## src/rtl/axi_lite_pkg.sv

```systemverilog
// axi_lite_pkg: response codes, FSM state types and address helper shared by the
// AXI4-Lite register bank and its decoder.
package axi_lite_pkg;
    typedef enum logic [1:0] {OKAY = 2'b00, SLVERR = 2'b10} resp_t;
    typedef enum logic [1:0] {W_IDLE, W_ADDR, W_DATA, W_RESP} wr_state_t;
    typedef enum logic {R_IDLE, R_DATA} rd_state_t;

    function automatic int addr_lsb(input int data_w);
        return $clog2(data_w / 8);
    endfunction
endpackage

```

## src/rtl/axi_lite_decode.sv

```systemverilog
// axi_lite_decode: maps a byte address onto a register index and flags whether it
// lands on an aligned register inside the bank.
module axi_lite_decode
    import axi_lite_pkg::*;
#(
    parameter int ADDR_W = 32,
    parameter int DATA_W = 32,
    parameter int NUM_REGS = 16,
    parameter logic [ADDR_W-1:0] BASE_ADDR = '0,
    parameter int IDX_W = $clog2(NUM_REGS)
) (
    input  logic [ADDR_W-1:0] addr,
    output logic [IDX_W-1:0]  idx,
    output logic              valid
);
    localparam int LSB = addr_lsb(DATA_W);

    logic [ADDR_W-1:0] off;

    assign off = addr - BASE_ADDR;
    assign idx = off[LSB +: IDX_W];
    assign valid = addr >= BASE_ADDR && off[LSB-1:0] == '0 && (off >> LSB) < ADDR_W'(NUM_REGS);
endmodule

```

## src/rtl/axi_lite_slave_regs.sv

```systemverilog
// axi_lite_slave_regs: AXI4-Lite register bank with byte strobes, a read-only mask,
// independent AW/W acceptance and one-cycle registered reads.
module axi_lite_slave_regs
    import axi_lite_pkg::*;
#(
    parameter int ADDR_W = 32,
    parameter int DATA_W = 32,
    parameter int NUM_REGS = 16,
    parameter logic [ADDR_W-1:0] BASE_ADDR = '0,
    parameter logic [NUM_REGS-1:0] RO_MASK = '0
) (
    input  logic                       clk,
    input  logic                       rst,
    input  logic                       awvalid,
    output logic                       awready,
    input  logic [ADDR_W-1:0]          awaddr,
    input  logic [2:0]                 awprot,
    input  logic                       wvalid,
    output logic                       wready,
    input  logic [DATA_W-1:0]          wdata,
    input  logic [DATA_W/8-1:0]        wstrb,
    output logic                       bvalid,
    input  logic                       bready,
    output logic [1:0]                 bresp,
    input  logic                       arvalid,
    output logic                       arready,
    input  logic [ADDR_W-1:0]          araddr,
    input  logic [2:0]                 arprot,
    output logic                       rvalid,
    input  logic                       rready,
    output logic [DATA_W-1:0]          rdata,
    output logic [1:0]                 rresp,
    output logic [NUM_REGS*DATA_W-1:0] reg_q
);
    localparam int STRB_W = DATA_W / 8;
    localparam int IDX_W = $clog2(NUM_REGS);

    wr_state_t         w_state_q, w_state_d;
    rd_state_t         r_state_q, r_state_d;
    resp_t             bresp_q, bresp_d, rresp_q, rresp_d;
    logic              en_q;
    logic [ADDR_W-1:0] awaddr_q, awaddr_d;
    logic [DATA_W-1:0] wdata_q, wdata_d, rdata_q, rdata_d;
    logic [STRB_W-1:0] wstrb_q, wstrb_d;
    logic [DATA_W-1:0] regs_q [NUM_REGS];
    logic [DATA_W-1:0] regs_d [NUM_REGS];
    logic [IDX_W-1:0]  w_idx, r_idx;
    logic              w_addr_ok, r_addr_ok, w_ok, commit;
    logic              aw_hs, w_hs, ar_hs;
    logic              unused_prot;

    assign unused_prot = ^{awprot, arprot};

    // Readies stay low until the first edge after reset release
    assign awready = en_q && (w_state_q == W_IDLE || w_state_q == W_DATA);
    assign wready = en_q && (w_state_q == W_IDLE || w_state_q == W_ADDR);
    assign bvalid = w_state_q == W_RESP;
    assign arready = en_q && r_state_q == R_IDLE;
    assign rvalid = r_state_q == R_DATA;
    assign aw_hs = awvalid && awready;
    assign w_hs = wvalid && wready;
    assign ar_hs = arvalid && arready;
    assign bresp = bresp_q;
    assign rresp = rresp_q;
    assign rdata = rdata_q;

    // Address/data muxes pick the live beat so the commit edge sees it directly
    assign awaddr_d = aw_hs ? awaddr : awaddr_q;
    assign wdata_d = w_hs ? wdata : wdata_q;
    assign wstrb_d = w_hs ? wstrb : wstrb_q;

    axi_lite_decode #(
        .ADDR_W(ADDR_W), .DATA_W(DATA_W), .NUM_REGS(NUM_REGS), .BASE_ADDR(BASE_ADDR), .IDX_W(IDX_W)
    ) u_aw_dec (
        .addr(awaddr_d), .idx(w_idx), .valid(w_addr_ok)
    );

    axi_lite_decode #(
        .ADDR_W(ADDR_W), .DATA_W(DATA_W), .NUM_REGS(NUM_REGS), .BASE_ADDR(BASE_ADDR), .IDX_W(IDX_W)
    ) u_ar_dec (
        .addr(araddr), .idx(r_idx), .valid(r_addr_ok)
    );

    always_comb begin
        w_state_d = w_state_q;
        case (w_state_q)
            W_IDLE:  w_state_d = aw_hs && w_hs ? W_RESP : aw_hs ? W_ADDR : w_hs ? W_DATA : W_IDLE;
            W_ADDR:  w_state_d = w_hs ? W_RESP : W_ADDR;
            W_DATA:  w_state_d = aw_hs ? W_RESP : W_DATA;
            default: w_state_d = bready ? W_IDLE : W_RESP;
        endcase
    end

    always_comb begin
        commit = w_state_q != W_RESP && w_state_d == W_RESP;
        w_ok = w_addr_ok && !RO_MASK[w_idx];
        bresp_d = commit ? (w_ok ? OKAY : SLVERR) : bresp_q;
        regs_d = regs_q;
        for (int k = 0; k < STRB_W; k++)
            if (commit && w_ok && wstrb_d[k]) regs_d[w_idx][k*8 +: 8] = wdata_d[k*8 +: 8];
    end

    // Reads sample regs_q, so a same-edge write is not yet visible
    always_comb begin
        r_state_d = r_state_q == R_IDLE ? (ar_hs ? R_DATA : R_IDLE) : (rready ? R_IDLE : R_DATA);
        rdata_d = ar_hs ? (r_addr_ok ? regs_q[r_idx] : '0) : rdata_q;
        rresp_d = ar_hs ? (r_addr_ok ? OKAY : SLVERR) : rresp_q;
    end

    always_ff @(posedge clk or negedge rst) begin
        if (!rst) begin
            en_q <= 1'b0;
            w_state_q <= W_IDLE;
            r_state_q <= R_IDLE;
            bresp_q <= OKAY;
            rresp_q <= OKAY;
            rdata_q <= '0;
            awaddr_q <= '0;
            wdata_q <= '0;
            wstrb_q <= '0;
            for (int i = 0; i < NUM_REGS; i++) regs_q[i] <= '0;
        end else begin
            en_q <= 1'b1;
            w_state_q <= w_state_d;
            r_state_q <= r_state_d;
            bresp_q <= bresp_d;
            rresp_q <= rresp_d;
            rdata_q <= rdata_d;
            awaddr_q <= awaddr_d;
            wdata_q <= wdata_d;
            wstrb_q <= wstrb_d;
            regs_q <= regs_d;
        end
    end

    for (genvar g = 0; g < NUM_REGS; g++) begin : g_flat
        assign reg_q[g*DATA_W +: DATA_W] = regs_q[g];
    end
endmodule

```

## config.mk

```make
export PLATFORM = asap7
export DESIGN_NAME = axi_lite_slave_regs
export DESIGN_NICKNAME = d
export VERILOG_FILES = /design/src/rtl/axi_lite_pkg.sv /design/src/rtl/axi_lite_decode.sv /design/src/rtl/axi_lite_slave_regs.sv
export SDC_FILE = /design/constraint.sdc
export NUM_CORES = 1
export LEC_CHECK = 0
export ABC_AREA = 1
export BUFFER_PORTS_ARGS = -buffer_cell BUFx2_ASAP7_75t_R
export CORE_MARGIN = 1.5
export CORE_UTILIZATION = 40
export CORNER = TC
export DETAILED_ROUTE_END_ITERATION = 10
export SYNTH_ARGS = -nofsm -noshare
export SYNTH_HDL_FRONTEND = slang
export SYNTH_SLANG_ARGS = --single-unit
```

## constraint.sdc

```tcl
# times in ps, capacitances in fF
create_clock -name clk -period 535 [get_ports clk]
set_input_delay 0 -clock clk [delete_from_list [all_inputs] [get_ports clk]]
set_output_delay 0 -clock clk [all_outputs]
set_load 5 [all_outputs]
```

==> run summary, run 1 <==
fraction of layout instances using a drive strength above 1 = 39.9%
worst hold slack = 8.07 ps
global route total overflow = 0
Setup crit start kind = register
sequential fraction of the synthesis area = 33.8%
number of failing hold endpoints at the final stage = 0
Min-Delay Startpoint = wdata[3]
worst-skew pair later-pin latency = 107 ps
flip-flop and latch count after synthesis = 618
first element of the critical path = w_state_q[0]
area growth from synthesis to layout = 14.3%
Worst path depth = 13
number of instances in the synthesized netlist = 4,271
top cells by instance count after synthesis = INVx1 (639), DFFASRHQNx1 (618), AO21x1 (615)
Crit Path Category = register to register
timing-limited maximum frequency = 1880 MHz
Period Utilization, post-route = 99.6%
clock buffer count from CTS = 40
standard-cell rows = 153
run status = complete, no violations
Cell Count, Final, Fillers Out = 6,162
slew at the pin with the worst max-slew slack = 260 ps
total number of H-tree levels = 2
quantity of I/O buffers inserted on ports = 657
number of global-route vias before repair = 41,800
router iterations before antenna repair = 4
setup_tns = 0 ps
number of nets in the layout = 5,862
area fraction of the dominant cell type after synthesis = 33.8%
Antenna Diode Count = 0
clock tree from TritonCTS = built
final core occ = 46.2%
DR iter-0 viols = 934
final slew viol count = 0
number of cells in the design after placement = 5,729
endpoint of the worst register-to-register path = reg_q[432]
Buf/Inv on CP = 3
most numerous cell on the critical path = NAND2x2
average wire per cell in the routed design = 3.53 um
setup-violating endpoint count in the final report = 0
critical path's largest stage delay = 77 ps
Yosys cell types = 32
floorplan core area = 1720 um^2
placed wire-length estimate = 15.3 mm
Top-Level Pins = 666
Main synth FF type = DFFASRHQNx1
Setup WS pre-CTS = 35.2 ps
maximum number of buffers from clock root to sink = 3
Post-Synthesis Mean Instance Area = 0.162 um^2
max capacitance violation total = 0
chip width = 44.6 um
flop2flop setup slack = 2 ps
largest net degree at the start of global routing = 127
cell depth of the worst min-delay path = 7
Worst Reg-to-Reg Cells = 13
remaining routing DRC violations = 0
type of the tightest min-delay check = input port to register
DR vias/cell = 7.83
worst clock skew on the final layout = 11.9 ps
clock transition at the register clock pins on the worst setup and hold paths after CTS = 17 ps
WP data arrival = 626 ps
leakage component of the power = 612 nW
largest voltage drop on the vdd net = 0.00372 V
minimum period implied by the final worst setup slack = 533 ps
total global routing track utilization = 12.7%
data required time of the worst path = 628 ps
via total after detailed routing = 48,200
die extent in y = 44.6 um
Ys Warns = 1
share of synthesized registers carrying an async set or reset = 100%
Max FO, Critical Path = 38
final estimated routing congestion in global placement = 0.585
count of filler cells inserted in the layout = 8,627
wire length of the first global-routing pass = 30.3 mm
post-synthesis instance area = 694 um^2
remaining number of nets flagged by the antenna check after routing = 0
sequence of cells on the critical path = INVx2 > NOR2x2 > NAND2x2 > BUFx6f > OAI21x1 > NOR2x1 > NAND2x1 > NOR2x1 > NAND2x2 > NOR3x2 > BUFx24 > NAND3x2 > NAND2x2
power per unit of standard cell area = 5420 nW/um^2
capturing element type of the critical path = register
area enclosed by the die boundary = 1990 um^2
library cell with the highest instance count after synthesis = INVx1
library cell with the largest summed area after synthesis = DFFASRHQNx1
main area contributors after synthesis = DFFASRHQNx1 (34%), NAND3x2 (20%), OAI21x1 (9.5%), NAND2x2 (8.8%), AO21x1 (7.8%)
family with the most delay on the worst path = simple AND/OR/NAND/NOR gates
Worst Slack Setup Final = 2.22 ps
setup repair after global routing missed its margin = false
Critical Path Sink = reg_q[432]
total wire length = 21.7 mm
Initial Util = 40.4%
TritonCTS sink count = 618
root cell of the clock tree = BUFx8
Slowest-stage cell, CP = DFFASRHQNx1
Reg2Reg Launch Point = w_state_q[0]
Worst slew margin = 18.6%
==> registers in the layout, indices dropped and copies added (netlist names) <==
name	count
wdata_q	32
w_state_q	2
wstrb_q	4
reg_q	512
rdata	32
awaddr_q	32
bresp	1
rvalid	1
en_q	1
rresp	1
==> worst register-to-register path: cells and delay by family, from the launching register on <==
family                 cells  stage delay (ps)
buffers and inverters      3               99
AO/OA/AOI/OAI              1               53
flip-flops                 1               77
AND/OR/NAND/NOR            9              297
==> report_power, final <==
group / total (W) / switching, W / leakage (nW) / internal [W]
clock network: 0.00119 / 0.000548 / 26.0 / 0.000640
logic: 0.00215 / 0.00167 / 497 / 0.000479
registers: 0.000957 / 0.0000379 / 88.8 / 0.000919
==> routing by layer <==
layer  wire length (um)  track usage (%)
M2                 7730             29.6
M6                    0                0
M5                  780             2.46
M3                10700             26.2
M4                 2580             3.99
M7                    0                0
==> logic make-up after synthesis <==
logic type / Yosys count / share of synthesized area, %
compound gates: 1221 / 18.1
simple gates: 1366 / 35.6
flops: 618 / 33.8
other cells: 2 / 0.0126
buf+inv: 1064 / 12.6
==> cell usage in the layout, fill, tap and decap left out, types with 31 or more instances in the layout <==
master	Yosys	final
BUFx2	165	1006
AND3x1	100	100
NAND3x2	484	484
NAND3x1	37	37
INVx1	639	622
TIEHIx1	1	619
DFFASRHQNx1	618	618
BUFx16f	0	37
BUFx6f	73	86
OAI21x1	564	564
BUFx3	21	133
AO21x2	0	31
NOR2x1	65	65
NAND2x2	419	419
AO21x1	615	584
OAI22x1	32	32
NAND2x1	193	193
OR3x1	32	32
==> cell type report <==
cell class	count	area (um^2)	share of cell area, %
Clock buffer	66	16.4	2.06
Multi-Input combinational cell	2587	373	47.0
Tie cell	621	27.2	3.43
Sequential cell	618	234	29.5
Tap cell	383	11.2	1.41
Timing Repair Buffer	1235	101	12.8
Clock inverter	6	1.34	0.169
Inverter	646	28.7	3.62
==> through the flow <==
step	cell area, um^2	power (W)
after floorplan	721	0.00273
after global routing	793	0.00441
after CTS	791	0.00429
after detailed placement	748	0.00299
final	793	0.00430
after global placement	748	0.00299
==> how the worst min path moves through the flow <==
stage                             end
after CTS                 wdata_q[23]
after floorplan           awaddr_q[0]
final                        reg_q[3]
after global routing      wdata_q[21]
after detailed placement       rvalid
after global placement         rvalid
==> what timing repair did <==
item,4_1_cts,5_1_grt
setup buffers,0,15
endpoints found under the setup margin,0,26
hold buffers,344,1
hold endpoints to repair,654,2
(Power assumes the default switching activity.)
==> run 2, diff against run 1 <==
- ABC_CLOCK_PERIOD_IN_PS: default -> 535
- CELL_PAD_IN_SITES_DETAIL_PLACEMENT: default -> 0
- CELL_PAD_IN_SITES_GLOBAL_PLACEMENT: default -> 1
- PLACE_DENSITY_LB_ADDON: default -> 0.1
==> run 2 against run 1 <==
Against the previous run:
- die area stayed put
- setup slack better by 14 ps
- maximum frequency increased by 2.7%
- hold slack worse by 0.053 ps
- clock-buffer cell count up 2
- largest power group unchanged
==> run summary, run 2 (synthesis results as in run 1) <==
average wire per cell in the routed design = 3.67 um (+4.0%)
fraction of layout instances using a drive strength above 1 = 40.1% (+0.22 points)
largest net degree at the start of global routing = 130 (+2.4%)
chip width = 44.6 um (unchanged)
power per unit of standard cell area = 5510 nW/um^2 (+1.6%)
Slowest-stage cell, CP = DFFASRHQNx1
die extent in y = 44.6 um (unchanged)
data required time of the worst path = 626 ps (-2 ps)
final non-filler cell area = 796 um^2 (+0.42%)
capturing element type of the critical path = register
area growth from synthesis to layout = 14.8%
setup-violating endpoint count in the final report = 0 (unchanged)
flop2flop setup slack = 16 ps (+14 ps)
most common cell after layout, fill and taps aside = BUFx2
floorplan core area = 1720 um^2 (unchanged)
via total after detailed routing = 48,000 (-0.56%)
TritonCTS sink count = 618 (unchanged)
sequential cell area = 234 um^2 (unchanged)
timing-limited maximum frequency = 1930 MHz (+2.7%)
Reg2Reg Launch Point = en_q
standard-cell rows = 153 (unchanged)
most numerous cell on the critical path = NAND2x2
number of failing hold endpoints at the final stage = 0 (unchanged)
DR vias/cell = 7.76 (-0.88%)
maximum number of buffers from clock root to sink = 3 (unchanged)
total wire length = 22.7 mm (+4.4%)
number of nets in the layout = 5,879 (+0.29%)
Worst slew margin = 13.7% (-4.9 points)
endpoint of the worst register-to-register path = reg_q[433]
total number of H-tree levels = 2 (unchanged)
clock transition at the register clock pins on the worst setup and hold paths after CTS = 18 ps (about the same)
wire length of the first global-routing pass = 31.3 mm (+3.3%)
number of flip-flops under the largest register name = 512 (unchanged)
multi-input gate area in the final layout = 373 um^2 (about the same)
total global routing track utilization = 13.3% (+0.53 points)
first element of the critical path = en_q
Setup crit start kind = register
number of cells in the design after placement = 5,737 (+0.14%)
DR iter-0 viols = 930 (-0.43%)
critical path's largest stage delay = 84 ps (+7 ps)
clock tree from TritonCTS = built
minimum period implied by the final worst setup slack = 519 ps (-14.2 ps)
placed wire-length estimate = 15.7 mm (+2.5%)
sequence of cells on the critical path = INVx3 > NAND2x2 > BUFx6f > OAI21x1 > OAI21x1 > NOR2x1 > NAND2x1 > NOR2x1 > NAND2x2 > NOR3x2 > BUFx24 > NAND3x2 > NAND2x2
Period Utilization, post-route = 96.9% (-2.7 points)
Critical Path Sink = reg_q[433]
power consumption = 0.00439 W (+2.0%)
final slew viol count = 0 (unchanged)
cell area after placement = 750 um^2 (+0.30%)
leakage component of the power = 621 nW (+1.4%)
Top-Level Pins = 666 (unchanged)
largest voltage drop on the vdd net = 0.00506 V (+36%)
count of filler cells inserted in the layout = 9,014 (+4.5%)
quantity of I/O buffers inserted on ports = 657 (unchanged)
slew at the pin with the worst max-slew slack = 276 ps (+15.8 ps)
WP data arrival = 610 ps (-16 ps)
type of the tightest min-delay check = input port to register
root cell of the clock tree = BUFx8
remaining number of nets flagged by the antenna check after routing = 0 (unchanged)
setup_tns = 0 ps (unchanged)
Max FO, Critical Path = 42 (+11%)
global route total overflow = 0 (unchanged)
Antenna Diode Count = 0 (unchanged)
worst clock skew on the final layout = 12.1 ps (+0.203 ps)
highest-count cells in the layout ignoring fill and taps = BUFx2 (997), INVx1 (622), TIEHIx1 (619)
final core occ = 46.4% (+0.20 points)
max capacitance violation total = 0 (unchanged)
area enclosed by the die boundary = 1990 um^2 (unchanged)
setup repair after global routing missed its margin = true
run status = complete, no violations
worst-skew pair later-pin latency = 105 ps (-2 ps)
Initial Util = 40.4% (unchanged)
Cell Count, Final, Fillers Out = 6,182 (+0.32%)
Crit Path Category = register to register
remaining routing DRC violations = 0 (unchanged)
router iterations before antenna repair = 7 (+3)
final estimated routing congestion in global placement = 0.592 (+1.2%)
Worst Reg-to-Reg Cells = 13 (unchanged)
number of global-route vias before repair = 41,500 (-0.48%)
clock buffer count from CTS = 41 (+2.5%)
run 2: cell types whose count changed in the layout (fill, tap and decap cells not counted), sizes merged:
| cell | delta |
|---|---|
| BUF | +18 |
| INV | +5 |
| CKINVDC | -3 |
run 2: critical path: cells and delay by family (launching register included):
family / cells / cell delay [ps]
buffers and inverters: 3 / 97
and+or+nand+nor: 8 / 201
AOI/OAI and AO/OA: 2 / 31
DFF: 1 / 84
run 2: timing repair:
item	4_1_cts	5_1_grt
hold endpoints to repair	536	0
setup buffers	0	28
hold buffers	340	0
endpoints found under the setup margin	0	158
run 2: layer usage:
layer,track usage [%],wire length (um),vias up
M6,0,2,2
M3,27.2,11200,2924
M1,-,-,15600
M5,2.14,646,4
M4,3.73,2060,502
M2,31.7,8830,28900
M7,0,0,-
run 2: layout make-up:
type / instances / area share (%)
multi-input combinational: 2587 / 46.8
sequential: 618 / 29.4
timing repair buffer: 1251 / 13.1
inverter: 646 / 3.61
tie: 621 / 3.41
clock buffer: 68 / 2.17
tap: 383 / 1.40
clock inverter: 8 / 0.0842
run 2: worst min path at each step:
stage	startpoint	endpoint	slack [ps]	cells after the start
4_1_cts	awaddr[16]	awaddr_q[16]	0.6	9
2_1_floorplan	rst	awaddr_q[0]	-21	0
5_1_grt	araddr[5]	rdata[8]	0.7	5
3_5_place_dp	rready	rvalid	13	2
6_report	araddr[5]	rdata[8]	8	5
3_3_place_gp	rready	rvalid	13	2
run 2: through the flow:
stage               setup slack [ps]  hold slack, ps
floorplan                        121           -21.2
global placement                35.7            13.4
detailed placement              33.6            13.5
CTS                             12.5           0.632
global route                  -0.403           0.737
finish                          16.4            8.02
run 2: report_power, final:
part           internal (W)  total [W]  switching (W)  leakage, nW
registers          0.000919   0.000955      0.0000356         88.8
logic              0.000509    0.00220        0.00170          505
clock network      0.000675    0.00123       0.000553         27.2
total               0.00210    0.00439        0.00228          621
==> run 3, diff against run 2 <==
- ABC_CLOCK_PERIOD_IN_PS: 535 -> 630
- PLACE_DENSITY: default -> 0.69
- PLACE_DENSITY_LB_ADDON: 0.1 -> default
- RECOVER_POWER: default -> 100
- clock period: 535 -> 630 ps (I/O delays scaled with it)
==> run 3 against run 2 <==
Against the previous run:
- the run now ends with capacitance limit, slew limit unresolved
- sequential power shrank 15%
- first-iteration DRC count shrank 14%
- power down 21%
- register-to-register slack about the same
- routed wire length is 3.8% lower
- final area shrank 3.1%
- clock-buffer cell count shrank 5
- largest cell class unchanged
==> run summary, run 3 (synthesis results as in run 1) <==
floorplan core area = 1720 um^2 (unchanged)
final estimated routing congestion in global placement = 0.581 (-1.9%)
data required time of the worst path = 705 ps (+79 ps)
Slowest-stage cell, CP = DFFASRHQNx1
global routing M2 resource utilization = 30.0% (-1.7 points)
largest voltage drop on the vdd net = 0.00308 V (-39%)
Worst Slack Setup Final = 16.9 ps (+0.457 ps)
die extent in y = 44.6 um (unchanged)
clock buffer count from CTS = 40 (-2.4%)
worst hold slack = 14.4 ps (+6.40 ps)
Max FO, Critical Path = 66 (+57%)
DR vias/cell = 7.84 (+1.1%)
clock tree from TritonCTS = built
worst-skew pair later-pin latency = 104 ps (about the same)
Worst Hold Path EP = awaddr_q[22]
setup repair after global routing missed its margin = false
M2 layer wirelength in the final routing = 8.02 mm (-9.2%)
Reg2Reg Launch Point = w_state_q[0]
Buf/Inv on CP = 4 (+1)
Setup WS pre-CTS = 74.0 ps (+40.5 ps)
Initial Util = 40.4% (unchanged)
clock transition at the register clock pins on the worst setup and hold paths after CTS = 16 ps (-2 ps)
highest-count cells in the layout ignoring fill and taps = BUFx2 (980), INVx1 (622), TIEHIx1 (619)
maximum number of buffers from clock root to sink = 3 (unchanged)
setup-violating endpoint count in the final report = 0 (unchanged)
remaining number of nets flagged by the antenna check after routing = 0 (unchanged)
final core occ = 44.9% (-1.4 points)
number of flip-flops under the largest register name = 512 (unchanged)
wire length of the first global-routing pass = 30.1 mm (-3.7%)
Routed M3 length = 10.9 mm (-2.8%)
most crowded layer after global routing = M2
endpoint of the worst register-to-register path = reg_q[228]
count of filler cells inserted in the layout = 8,717 (-3.3%)
total wire length = 21.8 mm (-3.8%)
DR iter-0 viols = 800 (-14%)
router iterations before antenna repair = 4 (-3)
leakage component of the power = 583 nW (-6.0%)
setup_tns = 0 ps (unchanged)
sequence of cells on the critical path = INVx2 > NOR2x2 > NAND2x2 > BUFx6f > NAND2x1 > NAND3x1 > INVx1 > NAND2x1 > NOR2x2 > NAND3x1 > BUFx6f > OAI21x1 > NAND2x2
family with the most delay on the worst path = simple AND/OR/NAND/NOR gates
Antenna Diode Count = 0 (unchanged)
timing-limited maximum frequency = 1630 MHz (-15%)
M4 wire length = 2.29 mm (+12%)
fraction of layout instances using a drive strength above 1 = 37.3% (-2.8 points)
final slew viol count = 735 (+735)
number of global-route vias before repair = 40,800 (-1.8%)
placed wire-length estimate = 15.1 mm (-3.9%)
critical path's largest stage delay = 80 ps (-4 ps)
via total after detailed routing = 47,300 (-1.3%)
type of the tightest min-delay check = input port to register
violated checks = capacitance limit, slew limit
Worst slew margin = -53.2% (-67 points)
Top-Level Pins = 666 (unchanged)
flop2flop setup slack = 17 ps (about the same)
area growth from synthesis to layout = 11.3%
max capacitance violation total = 13 (+13)
power per unit of standard cell area = 4470 nW/um^2 (-19%)
Setup crit start kind = register
total number of H-tree levels = 2 (unchanged)
global route total overflow = 0 (unchanged)
largest net degree at the start of global routing = 93 (-28%)
slew at the pin with the worst max-slew slack = 490 ps (+214 ps)
remaining routing DRC violations = 0 (unchanged)
TritonCTS sink count = 618 (unchanged)
total global routing track utilization = 12.8% (-0.50 points)
capturing element type of the critical path = register
minimum period implied by the final worst setup slack = 613 ps (+94.5 ps)
root cell of the clock tree = BUFx8
Min-Delay Startpoint = awaddr[22]
chip width = 44.6 um (unchanged)
sequential cell area = 234 um^2 (unchanged)
worst clock skew on the final layout = 12.3 ps (+0.182 ps)
number of nets in the layout = 5,738 (-2.4%)
M4 Use GR = 3.49% (-0.24 points)
most common cell after layout, fill and taps aside = BUFx2
run status = complete, but fails checks
area enclosed by the die boundary = 1990 um^2 (unchanged)
average wire per cell in the routed design = 3.62 um (-1.5%)
Period Utilization, post-route = 97.3% (+0.39 points)
WP data arrival = 688 ps (+78 ps)
multi-input gate area in the final layout = 367 um^2 (-1.5%)
number of failing hold endpoints at the final stage = 0 (unchanged)
Worst Reg-to-Reg Cells = 13 (unchanged)
global-route track usage on M3 = 26.5% (-0.70 points)
cell depth of the worst min-delay path = 8 (+3)
quantity of I/O buffers inserted on ports = 657 (unchanged)
Crit Path Category = register to register
standard-cell rows = 153 (unchanged)
## run 3: changes by cell type in the layout (fill, tap and decap cells not counted), sizes merged
cell / before / now
BUF: 1319 / 1174
INV: 654 / 653
## run 3: how the worst max path moves through the flow
| stage | startpoint | to | slack (ps) | cells after the start |
|---|---|---|---|---|
| floorplan | en_q | reg_q[13] | 216 | 15 |
| global placement | en_q | reg_q[201] | 75 | 13 |
| detailed placement | en_q | reg_q[202] | 74 | 13 |
| CTS | en_q | reg_q[202] | 59 | 14 |
| global route | w_state_q[0] | reg_q[228] | 8 | 13 |
| finish | w_state_q[0] | reg_q[228] | 17 | 13 |
## run 3: worst reg2reg max path, delay by kind of cell, from the launching register on
kind | cells | stage delay [ps]
AO/OA/AOI/OAI | 1 | 125
buffers and inverters | 4 | 133
flip-flops | 1 | 80
AND/OR/NAND/NOR | 8 | 251
## run 3: power by group
| part | internal [W] | total (W) | switching (W) |
|---|---|---|---|
| sequential | 0.000782 | 0.000813 | 0.0000313 |
| clock | 0.000511 | 0.000964 | 0.000454 |
| combinational | 0.000304 | 0.00168 | 0.00137 |
| total | 0.00160 | 0.00345 | 0.00186 |
## run 3: metrics by stage
| stage | total power, W | std cells | cell area, um^2 |
|---|---|---|---|
| finish | 0.00345 | 6036 | 772 |
| detailed placement | 0.00247 | 5675 | 741 |
| floorplan | 0.00232 | 4890 | 721 |
| global placement | 0.00247 | 5675 | 741 |
| global route | 0.00355 | 6036 | 772 |
| CTS | 0.00350 | 6035 | 778 |
## run 3: repair_timing
action	4_1_cts	5_1_grt
setup buffers	0	1
hold buffers	290	0
hold endpoints to repair	337	0
setup endpoints to repair	0	5
## run 3: area by class of cell
cell class              count  share of cell area, %
multi-input cells        2587                   47.6
flip-flops and latches    618                   30.4
repair buffers           1111                   11.3
inverters                 646                   3.73
tie cells                 621                   3.52
clock buffers              63                   2.00
well taps                 383                   1.45
clock inverters             7                 0.0737
## run 3: per-layer routing
layer  up-vias  part of all wire (%)
M1       15400                     -
M2       28100                    37
M3        3315                    50
M4         508                    10
M5           8                   3.0
M6           0                 0.050
M7           -                     0
